File: src/rtl/clkdiv_pkg.sv
// Shared constants and configuration payload for the programmable clock divider.
package clkdiv_pkg;

   localparam int unsigned CLKDIV_MIN_PERIOD = 2;
   localparam int unsigned CH_IDX_W          = 4;
   localparam int unsigned CLKDIV_CNT_W      = 16;

   typedef struct packed {
      logic [CLKDIV_CNT_W-1:0] period;
      logic [CLKDIV_CNT_W-1:0] high;
   } clkdiv_cfg_t;

endpackage

File: src/rtl/clkdiv_channel.sv
// One divider channel: period counter, active and shadow period/high, registered outputs.
// Optional macro CLKDIV_TICK_EN builds the per-period tick output; otherwise tick is tied low.
module clkdiv_channel
   import clkdiv_pkg::*;
#(
   parameter int unsigned CNT_W      = 16,
   parameter int unsigned RST_PERIOD = 2,
   parameter int unsigned RST_HIGH   = 1
) (
   input  logic        clk,
   input  logic        reset,
   input  logic        en,
   input  logic        sync,
   input  logic        load,
   input  clkdiv_cfg_t cfg,
   output logic        pend,
   output logic        div_clk,
   output logic        tick
);

   logic [CNT_W-1:0] cnt;
   logic [CNT_W-1:0] cnt_nx;
   logic [CNT_W-1:0] per;
   logic [CNT_W-1:0] per_nx;
   logic [CNT_W-1:0] high;
   logic [CNT_W-1:0] high_nx;
   logic [CNT_W-1:0] per_sh;
   logic [CNT_W-1:0] high_sh;
   logic             run;
   logic             restart;
   logic             boundary;
   logic             apply;

   // A period boundary is a wrap, an enable rise, a sync, or simply being disabled.
   always_comb begin
      restart  = en && (!run || sync || (cnt == per - CNT_W'(1)));
      boundary = !en || restart;
      apply    = pend && boundary;
      per_nx   = apply ? per_sh : per;
      high_nx  = apply ? high_sh : high;
      cnt_nx   = boundary ? '0 : cnt + CNT_W'(1);
   end

   always_ff @(posedge clk) begin
      if (reset) begin
         run     <= 1'b0;
         cnt     <= '0;
         per     <= CNT_W'(RST_PERIOD);
         high    <= CNT_W'(RST_HIGH);
         per_sh  <= CNT_W'(RST_PERIOD);
         high_sh <= CNT_W'(RST_HIGH);
         pend    <= 1'b0;
         div_clk <= 1'b0;
      end else begin
         run     <= en;
         cnt     <= cnt_nx;
         per     <= per_nx;
         high    <= high_nx;
         div_clk <= en && (cnt_nx < high_nx);
         // A load only happens while pend is clear, so it never collides with an apply.
         if (load) begin
            per_sh  <= CNT_W'(cfg.period);
            high_sh <= CNT_W'(cfg.high);
            pend    <= 1'b1;
         end else if (apply) begin
            pend    <= 1'b0;
         end
      end
   end

`ifdef CLKDIV_TICK_EN
   always_ff @(posedge clk) begin
      if (reset) begin
         tick <= 1'b0;
      end else begin
         tick <= en && (cnt_nx == '0);
      end
   end
`else
   assign tick = 1'b0;
`endif

endmodule

File: src/rtl/prog_clk_divider.sv
// Multi-channel programmable clock divider: config decode, ready mux, error flag, channel array.
// Optional macro CLKDIV_TICK_EN enables the per-channel tick outputs.
module prog_clk_divider
   import clkdiv_pkg::*;
#(
   parameter int unsigned NUM_CH     = 4,
   parameter int unsigned CNT_W      = 16,
   parameter int unsigned RST_PERIOD = 2,
   parameter int unsigned RST_HIGH   = 1
) (
   input  logic                clk,
   input  logic                reset,
   input  logic [NUM_CH-1:0]   en,
   input  logic                sync,
   input  logic                cfg_valid,
   output logic                cfg_ready,
   input  logic [CH_IDX_W-1:0] cfg_ch,
   input  logic [CNT_W-1:0]    cfg_period,
   input  logic [CNT_W-1:0]    cfg_high,
   output logic                cfg_err,
   output logic [NUM_CH-1:0]   div_clk,
   output logic [NUM_CH-1:0]   tick
);

   localparam int unsigned IDX_CMP_W = CH_IDX_W + 1;

   logic              in_range;
   logic              req_ok;
   logic              accept;
   logic [NUM_CH-1:0] pend;
   logic [NUM_CH-1:0] load;
   clkdiv_cfg_t       req_cfg;

   // Request decode; out-of-range channels are always ready so they can be rejected.
   always_comb begin
      in_range  = IDX_CMP_W'(cfg_ch) < IDX_CMP_W'(NUM_CH);
      req_ok    = in_range && (cfg_period >= CNT_W'(CLKDIV_MIN_PERIOD)) &&
                  (cfg_high != '0) && (cfg_high < cfg_period);
      cfg_ready = 1'b1;
      for (int c = 0; c < NUM_CH; c++) begin
         if (cfg_ch == CH_IDX_W'(c)) begin
            cfg_ready = !pend[c];
         end
      end
      accept = cfg_valid && cfg_ready;
      load   = '0;
      for (int c = 0; c < NUM_CH; c++) begin
         load[c] = accept && req_ok && (cfg_ch == CH_IDX_W'(c));
      end
      req_cfg.period = CLKDIV_CNT_W'(cfg_period);
      req_cfg.high   = CLKDIV_CNT_W'(cfg_high);
   end

   always_ff @(posedge clk) begin
      if (reset) begin
         cfg_err <= 1'b0;
      end else begin
         cfg_err <= accept && !req_ok;
      end
   end

   for (genvar c = 0; c < NUM_CH; c++) begin : g_ch
      clkdiv_channel #(
         .CNT_W      (CNT_W),
         .RST_PERIOD (RST_PERIOD),
         .RST_HIGH   (RST_HIGH)
      ) u_ch (
         .clk     (clk),
         .reset   (reset),
         .en      (en[c]),
         .sync    (sync),
         .load    (load[c]),
         .cfg     (req_cfg),
         .pend    (pend[c]),
         .div_clk (div_clk[c]),
         .tick    (tick[c])
      );
   end

endmodule

File: config.mk
export PLATFORM = asap7
export DESIGN_NAME = prog_clk_divider
export DESIGN_NICKNAME = d
export VERILOG_FILES = /design/src/rtl/clkdiv_pkg.sv /design/src/rtl/clkdiv_channel.sv /design/src/rtl/prog_clk_divider.sv
export SDC_FILE = /design/constraint.sdc
export NUM_CORES = 1
export LEC_CHECK = 0
export ABC_AREA = 1
export CAP_MARGIN = 20
export CORE_MARGIN = 1.2
export CORE_UTILIZATION = 58
export CORNER = TC
export CTS_BUF_LIST = BUFx16f_ASAP7_75t_R
export CTS_CLUSTER_SIZE = 40
export DETAILED_ROUTE_END_ITERATION = 10
export DONT_BUFFER_PORTS = 1
export MAX_ROUTING_LAYER = M5
export PLACE_DENSITY = 0.77
export SETUP_SLACK_MARGIN = 10.0
export SLEW_MARGIN = 20
export SYNTH_ARGS = -nofsm -noshare
export SYNTH_HDL_FRONTEND = slang
export SYNTH_HIERARCHICAL = 1
export SYNTH_MINIMUM_KEEP_SIZE = 0
export SYNTH_SLANG_ARGS = --single-unit
export TNS_END_PERCENT = 20
File: constraint.sdc
# times in ps, capacitances in fF
create_clock -name clk -period 490 [get_ports clk]
set_input_delay 24.5 -clock clk [delete_from_list [all_inputs] [get_ports clk]]
set_output_delay 24.5 -clock clk [all_outputs]
set_load 2 [all_outputs]
# Word-level counts from Yosys, hierarchy flattened

Index checks and enable logic that the tools add are counted.

Register bits after elaboration: 333
Latch bits: 0
RAM bits: 0
Memory bits (read-only): 0
Output and inout port bits: 10
Word-level logic and storage cells: 128
Memories: 0

Add/subtract/negate cells: 8
$mul: 0
Div/mod/pow operators: 0
Order comparisons: 7
Equal/unequal tests: 7
Shifts and indexed selects: 0
Mux-type cells: 20
Bitwise gates (word level): 0
Reduce and logical (&&, ||, !) cells: 53

Operator list:

| cell                    | number |
|---|---|
| $mux W16                | 8 |
| $lt A16 B16 Y1          | 5 |
| $add A16 B1 Y16 const B | 4 |
| $eq A16 B16 Y1          | 4 |
| $sub A16 B1 Y16 const B | 4 |
| $logic_and A1 B1 Y1     | 22 |
| $ge A16 B2 Y1 const B   | 1 |
| $reduce_bool A16 Y1     | 1 |
| $logic_not A1 Y1        | 13 |
| $logic_or A1 B1 Y1      | 12 |
| $mux W1                 | 12 |
| $eq A4 B2 Y1 const B    | 2 |
| $reduce_bool A2 Y1      | 4 |
| $eq A4 B1 Y1 const B    | 1 |
| $logic_not A4 Y1        | 1 |
| $lt A4 B3 Y1 const B    | 1 |

# Logic depth before layout (Yosys ltp)

Gate-level depths: netlist (run 1).

Word-level depth: 9
Gate-level depth with buffers: 21

# By module

The synthesis (run 1) kept the hierarchy.

Modules (own cells, without submodules):

| module           | instances | cells each | area an instance (um^2) | seq. area each (um^2) |
|---|---|---|---|---|
| clkdiv_channel   | 4         | 661        | 81.167                  | 24.203 |
| prog_clk_divider | 1         | 134        | 13.093                  | 0.292 |

# Least setup slack after synthesis (run 1)

Ideal clock, no wire load.

Kind: reg2reg
Start point: register g_ch[0].u_ch.per[0]
End point: register g_ch[0].u_ch.div_clk
Arrival: 462.6 ps
Data required time: 469.3 ps
Setup slack: 6.7 ps
Stages on the path, launching flop included: 20
Path buffers: 1
Clock period less this slack: 483.3 ps
Path through: DFFHQNx1 NAND2x2 NOR2x2 NAND2x2 XOR2x1 NOR2x1 NAND2x1 INVx1 NAND2x1 NOR2x1 AOI21x1 NOR2x2 BUFx6f NAND2x1 AOI21x1 NOR2x1 NOR2x1 NAND2x1 OAI21x1 AOI21x1

Cells in the longest elaborated chain, start to end: 9
Elaborated cells on any way between the ends: 10
Those cells by class: add/sub (1); order compare (1); eq/ne (1); mux (2); reduce/logical (5)

RTL lines:

| what                    | line                 | source |
|---|---|---|
| from (decl)             | clkdiv_channel.sv:23 | `logic [CNT_W-1:0] per;` |
| from (signal assigned)  | clkdiv_channel.sv:48 | `per <= CNT_W'(RST_PERIOD);` |
| from (signal assigned)  | clkdiv_channel.sv:57 | `per <= per_nx;` |
| $sub A16 B1 Y16 (*)     | clkdiv_channel.sv:36 | `restart = en && (!run \|\| sync \|\| (cnt == per - CNT_W'(1)));` |
| $eq A16 B16 Y1 (*)      | clkdiv_channel.sv:36 |  |
| $logic_or A1 B1 Y1 (*)  | clkdiv_channel.sv:36 |  |
| $logic_and A1 B1 Y1 (*) | clkdiv_channel.sv:36 |  |
| $logic_or A1 B1 Y1 (*)  | clkdiv_channel.sv:37 | `boundary = !en \|\| restart;` |
| $logic_and A1 B1 Y1     | clkdiv_channel.sv:38 | `apply = pend && boundary;` |
| $mux W16                | clkdiv_channel.sv:40 | `high_nx = apply ? high_sh : high;` |
| $lt A16 B16 Y1 (*)      | clkdiv_channel.sv:59 | `div_clk <= en && (cnt_nx < high_nx);` |
| $logic_and A1 B1 Y1 (*) | clkdiv_channel.sv:59 |  |
| to (signal assigned)    | clkdiv_channel.sv:59 |  |
| to (decl)               | clkdiv_channel.sv:17 | `output logic div_clk,` |

Every way passes the cells marked *; elsewhere a longest branch is shown, timed or not.
A chain may end at the register's enable or synchronous reset.

# Worst setup path after layout (run 1)

Start point: register g_ch[0].u_ch.per[3]
End point: register g_ch[0].u_ch.div_clk

The elaborated chain is that of the path after synthesis.

==> flow_summary_export.csv, run 1 <==
group,metric,value,unit
die,row_count,88,
route,ant_nets,0,
placement,hpwl,4870,µm
placement,dpl_cell_area,344,µm²
route,vias,23600,
worst_setup_path,path_cells,"NAND2x1 > NOR2x2 > NAND2x2 > NOR3x1 > XOR2x2 > NOR2x1 > NAND3x1 > OAI21x1 > BUFx6f > AO21x1 > NAND2x1 > XNOR2x2 > NAND3x1 > NOR2x1 > AOI21x1",
layout,multiInputGateArea,215,µm²
global_routing,groute.usage.overall,0.162,
power,internal_power,1170,µW
min_path,min_path_cells,3,
synth,yosysWarningCount,36,
power,combPwrFrac,0.070,
global_routing,overflow,0,
layout,seq_area,97.1,µm²
power,vdd_drop_max,3710,µV
synth,synth_seq_area_share,0.287,
route,post-route-drc-count,0,
die,design.die.area,704,µm²
clock_network,root_buffer,"BUFx16f",
layout,finalInstanceArea,370,µm²
timing,final-hold-violation-count,0,
power,p_sw,378,µW
die,die_w,26.5,µm
placement,place_congestion,0.640,
synth,syn-instance-count,2778,
layout,layout_commonest_cell,"INVx1",
layout,layout-drive-gt1-share,0.302,
die,die_h,26.5,µm
clock_network,path_clk_slew,18,ps
worst_setup_path,crit_slowest_cell,"DFFHQNx1",
global_routing,grt_pass1_wl,11300,µm
layout,final_cell_mix,"INVx1 (368), DFFHQNx1 (332), NOR2x1 (315), NAND2x1 (309), AOI21x1 (261)",
clock_network,cts_tree,"done",
synth,syn-num-nets,2822,
worst_setup_path,required,553,ps
die,coreArea,572,µm²
worst_setup_path,cp_max_fo,7,
route,firstDrtPassIters,4,
worst_setup_path,start_kind,"register",
power,p_clk_frac,0.406,
job,cap_violations,0,
timing,max_freq,2100,MHz
power,p_leak,0.397,µW
clock_network,htreeDepth,1,
route,drtIter0Drc,324,
timing,final.period_utilization,0.974,
timing,setup_viol,0,
timing,period_needed,477,ps
run_status,status,"completed",
layout,nNetsFinal,3016,
clock_network,cts_buffers,20,
placement,pre_cts_ws,-5.23,ps
worst_setup_path,cp-end-kind,"register",
worst_setup_path,path_class,"register to register",
timing,skew,8.87,ps
power,powerDensity,4200,mW/mm²
route,vias_per_cell,7.46,
worst_setup_path,r2r_cells,15,
layout,diodes,0,
global_routing,grt_max_degree,90,
timing,relSlewSlack,0.303,
die,initial_core_util,0.590,
layout,nFillCells,2838,
clock_network,clock_latency,77,ps
timing,finalWorstSetupSlack,12.7,ps
worst_setup_path,critical-path-max-stage-delay,65,ps
clock_network,clockBufferDepth,3,
timing,tightest_slew,223,ps
placement,io_buffer_count,0,
worst_setup_path,worstPathArrival,540,ps
synth,synth-seq-cells,333,
synth,ys.flop_type,"DFFHQNx1",
synth,ys_types,32,
layout,area_growth,9.44,%
clock_network,cts_sinks,333,
global_routing,grt_pass1_vias,21600,
power,p_seq_frac,0.524,
min_path,hold_path_class,"input port to register",
power,sw_frac_of_total,0.244,
timing,maxSlewViolCount,0,
synth,syn_area_per_cell,0.122,µm²
timing,rsz0062_at_grt,"yes",
synth,async_flop_share,0,
route,drt-total-wl,7510,µm
die,ios,54,
route,wire_per_inst,2.37,µm
synth,netlist_area,338,µm²
[per-stage QoR]
stage	TNS, ps	power [µW]	util	hold slack, ps	instances
detailed placement	-5.23	914	0.602	32.8	2938
global placement	0	914	0.602	32.6	2938
floorplan	0	913	-	21.0	2778
finish	0	1550	0.646	3.00	3162
CTS	0	1550	0.635	0.134	3106
global route	-3.93	1580	0.646	1.04	3162
[kinds of logic (layout without fill, tap and decap cells)]
kind of cell	after synthesis	in the layout	synth area share
xor gates and xnor gates	153	153	0.0730
DFF	333	333	0.287
buffers and inverters	506	713	0.0788
and+or+nand+nor	1007	1008	0.308
adders and majority gates	1	1	0.000389
other	4	4	0.000518
AOI/OAI and AO/OA	774	774	0.252
[path summary, 6_finish.rpt]
| kind | from | to | slack [ps] |
|---|---|---|---|
| setup / recovery | g_ch[0].u_ch/per[3]$_SDFFE_PP0P_ | g_ch[0].u_ch/div_clk$_SDFF_PP0_ | 13 |
| hold / removal | cfg_high[1] | g_ch[0].u_ch/high_sh[1]$_SDFFE_PP0P_ | 3 |
| setup reg to reg | g_ch[0].u_ch/per[3]$_SDFFE_PP0P_ | g_ch[0].u_ch/div_clk$_SDFF_PP0_ | 13 |
| hold reg to reg | g_ch[1].u_ch/per_sh[10]$_SDFFE_PP0P_ | g_ch[1].u_ch/per[10]$_SDFFE_PP0P_ | 51 |
[metal layers]
metal	vias up	global-route usage	routed length [µm]
M7	-	-	0
M6	0	-	0
M5	0	0.0153	131
M4	115	0.0305	913
M3	1258	0.251	3580
M2	13000	0.308	2880
M1	9279	-	-
[synth_stat cells (all sizes together) (45+ instances only)]
master / n / area share
NAND2: 344 / 0.092
AO21: 60 / 0.016
DFFHQN: 333 / 0.29
NOR2: 331 / 0.088
INV: 374 / 0.049
OA21: 248 / 0.075
BUF: 132 / 0.030
AOI21: 261 / 0.090
NOR3: 68 / 0.032
NAND3: 120 / 0.058
XNOR2: 45 / 0.021
AND3: 53 / 0.014
OAI21: 168 / 0.058
XOR2: 108 / 0.052
AND2: 70 / 0.018
[power by group through the flow]
stage | logic, µW | registers [µW] | clock network (µW)
floorplan | 73.0 | 840 | 0
global placement | 73.3 | 840 | 0
detailed placement | 74.0 | 840 | 0
CTS | 104 | 814 | 631
global route | 113 | 811 | 653
finish | 108 | 813 | 630
[state kept, by name (all words and copies together) (netlist names)]
| register | flops |
|---|---|
| g_ch.u_ch/cnt | 64 |
| g_ch.u_ch/high | 64 |
| g_ch.u_ch/high_sh | 64 |
| g_ch.u_ch/per | 64 |
| g_ch.u_ch/per_sh | 64 |
| g_ch.u_ch/div_clk | 4 |
| g_ch.u_ch/pend | 4 |
| g_ch.u_ch/run | 4 |
| cfg_err | 1 |
[worst max-delay path, delay by kind of cell (launching register included)]
kind            cells  cell delay [ps]
xor+xnor            2               78
flops               1               65
simple gates        9              207
buf+inv             1               32
compound gates      3               75
[area by class of cell]
cell class,count,area share
Multi-Input combinational cell,1936,0.582
Sequential cell,333,0.263
Timing Repair Buffer,303,0.0726
Inverter,374,0.0446
Clock buffer,22,0.0191
Tap cell,176,0.0139
Clock inverter,14,0.00426
Tie cell,4,0.000473
[repair_timing]
action,4_1_cts,5_1_grt
hold buffers,120,0
cloned,0,5
hold endpoints to repair,211,0
setup buffers,12,51
setup endpoints to repair,4,4
pin swaps,3,32
No activity file was read; power rests on OpenSTA's default activity.
==> run 2: changes to the inputs <==
--- a/config.mk
+++ b/config.mk
@@ -14,9 +14,8 @@
 export CTS_CLUSTER_SIZE = 40
 export DETAILED_ROUTE_END_ITERATION = 10
 export DONT_BUFFER_PORTS = 1
-export MAX_ROUTING_LAYER = M5
 export PLACE_DENSITY = 0.77
-export SETUP_SLACK_MARGIN = 10.0
+export SETUP_SLACK_MARGIN = 40.0
 export SLEW_MARGIN = 20
 export SYNTH_ARGS = -nofsm -noshare
 export SYNTH_HDL_FRONTEND = slang
==> flow_summary_export.csv, run 2 (same netlist as run 1, synthesis figures left out) <==
group,metric,value,unit
timing,tightest_slew,222,ps
timing,period_needed,473,ps
route,wire_per_inst,2.40,µm
timing,final-hold-violation-count,0,
min_path,min_path_cells,3,
min_path,hp-start,"cfg_period[12]",
worst_setup_path,path_buf_inv,4,
global_routing,groute.usage.overall,0.128,
die,row_count,88,
worst_setup_path,cp-end-kind,"register",
timing,relSlewSlack,0.308,
placement,place_congestion,0.581,
clock_network,cts_sinks,333,
power,powerDensity,4220,mW/mm²
placement,place_inst,2938,
route,firstDrtPassIters,4,
timing,setup_viol,0,
worst_setup_path,rrSetupSlack,17,ps
layout,nNetsFinal,3050,
worst_setup_path,crit_slowest_cell,"DFFHQNx1",
job,cap_violations,0,
worst_setup_path,crit_family,"simple AND/OR/NAND/NOR gates",
worst_setup_path,required,552,ps
timing,hold-worst-slack,3.98,ps
min_path,hold_path_class,"input port to register",
clock_network,root_buffer,"BUFx16f",
worst_setup_path,path_class,"register to register",
placement,dpl_cell_area,344,µm²
die,initial_core_util,0.590,
worst_setup_path,worstPathArrival,534,ps
worst_setup_path,crit_cells,18,
global_routing,grt_pass1_wl,11600,µm
placement,hpwl,4900,µm
global_routing,grt_pass1_vias,22000,
layout,stdcell_count,3195,
worst_setup_path,cp_max_fo,6,
die,ios,54,
timing,max_freq,2120,MHz
layout,finalInstanceArea,376,µm²
worst_setup_path,critical-path-max-stage-delay,60,ps
die,design.die.area,704,µm²
power,p_total,1590,µW
run_status,status,"completed",
clock_network,htreeDepth,1,
timing,skew,7.57,ps
power,p_leak,0.411,µW
route,drt-total-wl,7670,µm
min_path,whs_endpoint,"g_ch[0].u_ch/per_sh[12]$_SDFFE_PP0P_",
clock_network,cts_tree,"done",
global_routing,grt_max_degree,84,
layout,layout-drive-gt1-share,0.319,
die,die_w,26.5,µm
worst_setup_path,start_kind,"register",
layout,layout_commonest_cell,"INVx1",
layout,final_cell_mix,"INVx1 (364), DFFHQNx1 (333), NOR2x1 (303), NAND2x1 (302), AOI21x1 (261)",
power,vdd_drop_max,3810,µV
clock_network,cts_buffers,21,
route,vias,24000,
worst_setup_path,r2r_start,"g_ch[1].u_ch/per[2]$_SDFFE_PP0P_",
route,ant_nets,0,
clock_network,clockBufferDepth,3,
layout,diodes,0,
worst_setup_path,r2r_cells,18,
die,die_h,26.5,µm
placement,io_buffer_count,0,
layout,area_growth,11.3,%
timing,maxSlewViolCount,0,
timing,final.period_utilization,0.964,
worst_setup_path,path_cells,"NAND2x1 > NOR2x2 > NAND2x2 > NOR3x1 > XOR2x2 > NOR2x1 > NAND3x1 > OAI21x1 > BUFx10 > BUFx3 > BUFx3 > NAND3x1 > AOI21x1 > INVx1 > OAI21x1 > AOI21x1 > OAI21x1 > AOI21x1",
route,drtIter0Drc,372,
timing,rsz0062_at_grt,"yes",
clock_network,path_clk_slew,17,ps
worst_setup_path,r2r-end,"g_ch[1].u_ch/div_clk$_SDFF_PP0_",
global_routing,overflow,0,
route,post-route-drc-count,0,
clock_network,clock_latency,76,ps
die,coreArea,572,µm²
route,vias_per_cell,7.52,
## run 2: cell types whose count changed in the layout (fill, tap and decap cells not counted), sizes merged
cell  previous run  this run
BUF            325       361
INV            386       384
NOR2           332       331
## run 2: layer usage
layer	vias to the layer above	GRT usage	wire [µm]
M4	96	0.0311	958
M6	0	0	0
M1	9344	-	-
M2	13300	0.309	2840
M3	1317	0.262	3690
M7	-	0	0
M5	0	0.0178	182
## run 2: area by class of cell
cell class                 count  area, µm²
inverter                     374       16.5
clock buffer                  24       7.70
timing repair buffer         337       31.2
fill                        2821        196
tap                          176       5.13
multi-input combinational   1935        217
sequential                   333       97.1
clock inverter                12       1.39
tie                            4      0.175
## run 2: worst max path at each step
stage	from	endpoint	slack (ps)
after CTS	g_ch[0].u_ch/per[0]$_SDFFE_PP0P_	g_ch[0].u_ch/div_clk$_SDFF_PP0_	21
after global routing	g_ch[1].u_ch/per[0]$_SDFFE_PP0P_	g_ch[1].u_ch/div_clk$_SDFF_PP0_	-0.3
after global placement	g_ch[2].u_ch/per[1]$_SDFFE_PP1P_	g_ch[2].u_ch/div_clk$_SDFF_PP0_	6
after floorplan	g_ch[0].u_ch/per[1]$_SDFFE_PP1P_	g_ch[0].u_ch/div_clk$_SDFF_PP0_	10
after detailed placement	g_ch[1].u_ch/per[4]$_SDFFE_PP0P_	g_ch[1].u_ch/div_clk$_SDFF_PP0_	-2
final	g_ch[1].u_ch/per[2]$_SDFFE_PP0P_	g_ch[1].u_ch/div_clk$_SDFF_PP0_	17
## run 2: through the flow
step                      TNS [ps]   util  setup WS (ps)
after floorplan                  0      -           10.2
after global placement           0  0.601           6.14
after detailed placement     -3.71  0.601          -2.12
after CTS                        0  0.649           20.6
after global routing        -0.335  0.657         -0.335
final                            0  0.657           17.5
## run 2: what timing repair did
action | CTS | global route
setup buffers | 59 | 31
pin swaps | 44 | 51
hold buffers | 121 | 0
cloned | 9 | 1
endpoints found under the setup margin | 21 | 30
hold endpoints to repair | 207 | 0
## run 2: report_power, final
part / internal (µW) / switching (µW) / total, µW
registers: 811 / 2.34 / 813
logic: 42.7 / 68.2 / 111
clock network: 348 / 316 / 665
total: 1200 / 387 / 1590
## run 2: worst register-to-register path, delay by kind of cell, from the launching register on
family / cells / stage delay [ps]
AOI/OAI and AO/OA: 6 / 104
xor gates and xnor gates: 1 / 40
buffers and inverters: 4 / 91
DFF: 1 / 60
and+or+nand+nor: 7 / 165
==> run 3: changes to the inputs <==
--- a/config.mk
+++ b/config.mk
@@ -14,8 +14,9 @@
 export CTS_CLUSTER_SIZE = 40
 export DETAILED_ROUTE_END_ITERATION = 10
 export DONT_BUFFER_PORTS = 1
-export PLACE_DENSITY = 0.77
+export PLACE_DENSITY = 0.88
 export SETUP_SLACK_MARGIN = 40.0
+export SKIP_CTS_REPAIR_TIMING = 1
 export SLEW_MARGIN = 20
 export SYNTH_ARGS = -nofsm -noshare
 export SYNTH_HDL_FRONTEND = slang
==> flow_summary_export.csv, run 3 (same netlist as run 1, synthesis figures left out) <==
group,metric,value,unit
worst_setup_path,path_class,"register to register",
placement,io_buffer_count,0,
route,route.m3.wl,3770,µm
route,wirelength_m2,2690,µm
placement,place_congestion,0.597,
timing,setup_viol,0,
power,internal_power,1160,µW
power,p_seq_frac,0.533,
die,die_h,26.5,µm
run_status,status,"completed",
timing,rsz0062_at_grt,"yes",
power,sw_frac_of_total,0.241,
power,vdd_drop_max,3640,µV
global_routing,overflow,0,
route,drtIter0Drc,440,
clock_network,htreeDepth,1,
worst_setup_path,r2r-end,"g_ch[3].u_ch/div_clk$_SDFF_PP0_",
timing,maxSlewViolCount,0,
worst_setup_path,r2r_cells,17,
route,firstDrtPassIters,4,
global_routing,groute.usage.overall,0.114,
global_routing,grt_max_degree,94,
placement,place_inst,2926,
layout,stdcell_count,3183,
die,ios,54,
global_routing,grt_pass1_wl,10600,µm
route,dr_wl_m4,1070,µm
timing,final.period_utilization,0.995,
route,highest_layer,"M6",
layout,layout-drive-gt1-share,0.321,
route,vias_per_cell,7.64,
timing,final-hold-violation-count,0,
route,vias,24300,
die,initial_core_util,0.590,
worst_setup_path,cp-end-kind,"register",
timing,period_needed,487,ps
worst_setup_path,r2r_start,"g_ch[3].u_ch/per[3]$_SDFFE_PP0P_",
power,p_leak,0.411,µW
clock_network,clock_latency,77,ps
power,p_total,1530,µW
layout,diodes,0,
timing,relSlewSlack,0.287,
clock_network,cts_buffers,20,
worst_setup_path,rrSetupSlack,3,ps
timing,tightest_slew,228,ps
clock_network,cts_sinks,333,
timing,skew,8.76,ps
die,row_count,88,
route,drt-total-wl,7710,µm
layout,final_cell_mix,"INVx1 (365), DFFHQNx1 (333), NAND2x1 (300), NOR2x1 (298), AOI21x1 (261)",
worst_setup_path,cp-startpoint,"g_ch[3].u_ch/per[3]$_SDFFE_PP0P_",
clock_network,root_buffer,"BUFx16f",
power,combPwrFrac,0.073,
power,powerDensity,4070,mW/mm²
route,wire_per_inst,2.42,µm
worst_setup_path,cp-endpoint,"g_ch[3].u_ch/div_clk$_SDFF_PP0_",
clock_network,path_clk_slew,20,ps
worst_setup_path,required,550,ps
die,coreArea,572,µm²
die,die_w,26.5,µm
timing,max_freq,2050,MHz
clock_network,clockBufferDepth,3,
placement,hpwl,4920,µm
worst_setup_path,worstPathArrival,548,ps
route,ant_nets,0,
min_path,hp-start,"cfg_high[1]",
layout,fin_util,0.656,
power,p_sw,368,µW
layout,nNetsFinal,3039,
clock_network,cts_tree,"done",
global_routing,grt_pass1_vias,21600,
die,design.die.area,704,µm²
worst_setup_path,start_kind,"register",
route,post-route-drc-count,0,
layout,area_growth,11.1,%
job,cap_violations,0,
min_path,hold_path_class,"input port to register",
worst_setup_path,cp_max_fo,6,
power,p_clk_frac,0.394,
layout,layout_commonest_cell,"INVx1",
run 3: worst min-delay path by stage:
stage,to,depth (start not counted)
2_1_floorplan,cfg_err$_SDFF_PP0_,1
3_3_place_gp,g_ch[0].u_ch/run$_SDFF_PP0_,2
3_5_place_dp,g_ch[2].u_ch/run$_SDFF_PP0_,2
4_1_cts,g_ch[1].u_ch/run$_SDFF_PP0_,2
5_1_grt,g_ch[0].u_ch/per_sh[13]$_SDFFE_PP0P_,2
6_report,g_ch[1].u_ch/high_sh[1]$_SDFFE_PP0P_,3
run 3: per-stage QoR:
step	setup WS [ps]	hold slack [ps]	setup TNS (ps)	cell area (µm²)
4_1_cts	-4.35	-51.8	-4.35	351
2_1_floorplan	10.2	21.0	0	338
3_5_place_dp	-9.42	33.7	-9.42	343
3_3_place_gp	9.42	33.6	0	343
5_1_grt	-9.78	0.950	-15.5	375
6_report	2.61	0.579	0	375
run 3: final cells by class:
class	instances	area, µm²
clock inverters	13	1.08
fillers	2416	197
clock buffers	21	6.74
multi-input cells	1936	218
tie cells	4	0.175
repair buffers	326	30.8
well taps	176	5.13
flip-flops and latches	333	97.1
inverters	374	16.5
run 3: layer usage:
metal,up-vias,track usage
M2,13300,0.261
M3,1579,0.248
M5,8,0.0152
M6,0,0
M7,-,0
M4,140,0.0241
M1,9315,-
run 3: critical path, cell delays in order, from the launching register on:
cell	delay [ps]
DFFHQNx1	65
NAND2x1	33
NOR2x2	28
NAND2x2	31
NOR3x1	25
XOR2x2	40
NOR2x1	13
NAND3x1	19
OAI21x1	37
BUFx10	42
BUFx3	20
NAND3x1	17
NAND2x1	24
NAND2x1	19
AOI21x1	15
AOI21x1	16
OAI21x1	13
AOI21x1	13
run 3: power groups by stage:
stage	combinational [µW]	sequential, µW	clock (µW)
after floorplan	73.0	840	0
after global placement	73.1	840	0
after detailed placement	74.4	840	0
after CTS	74.7	815	600
after global routing	116	813	621
final	111	813	601
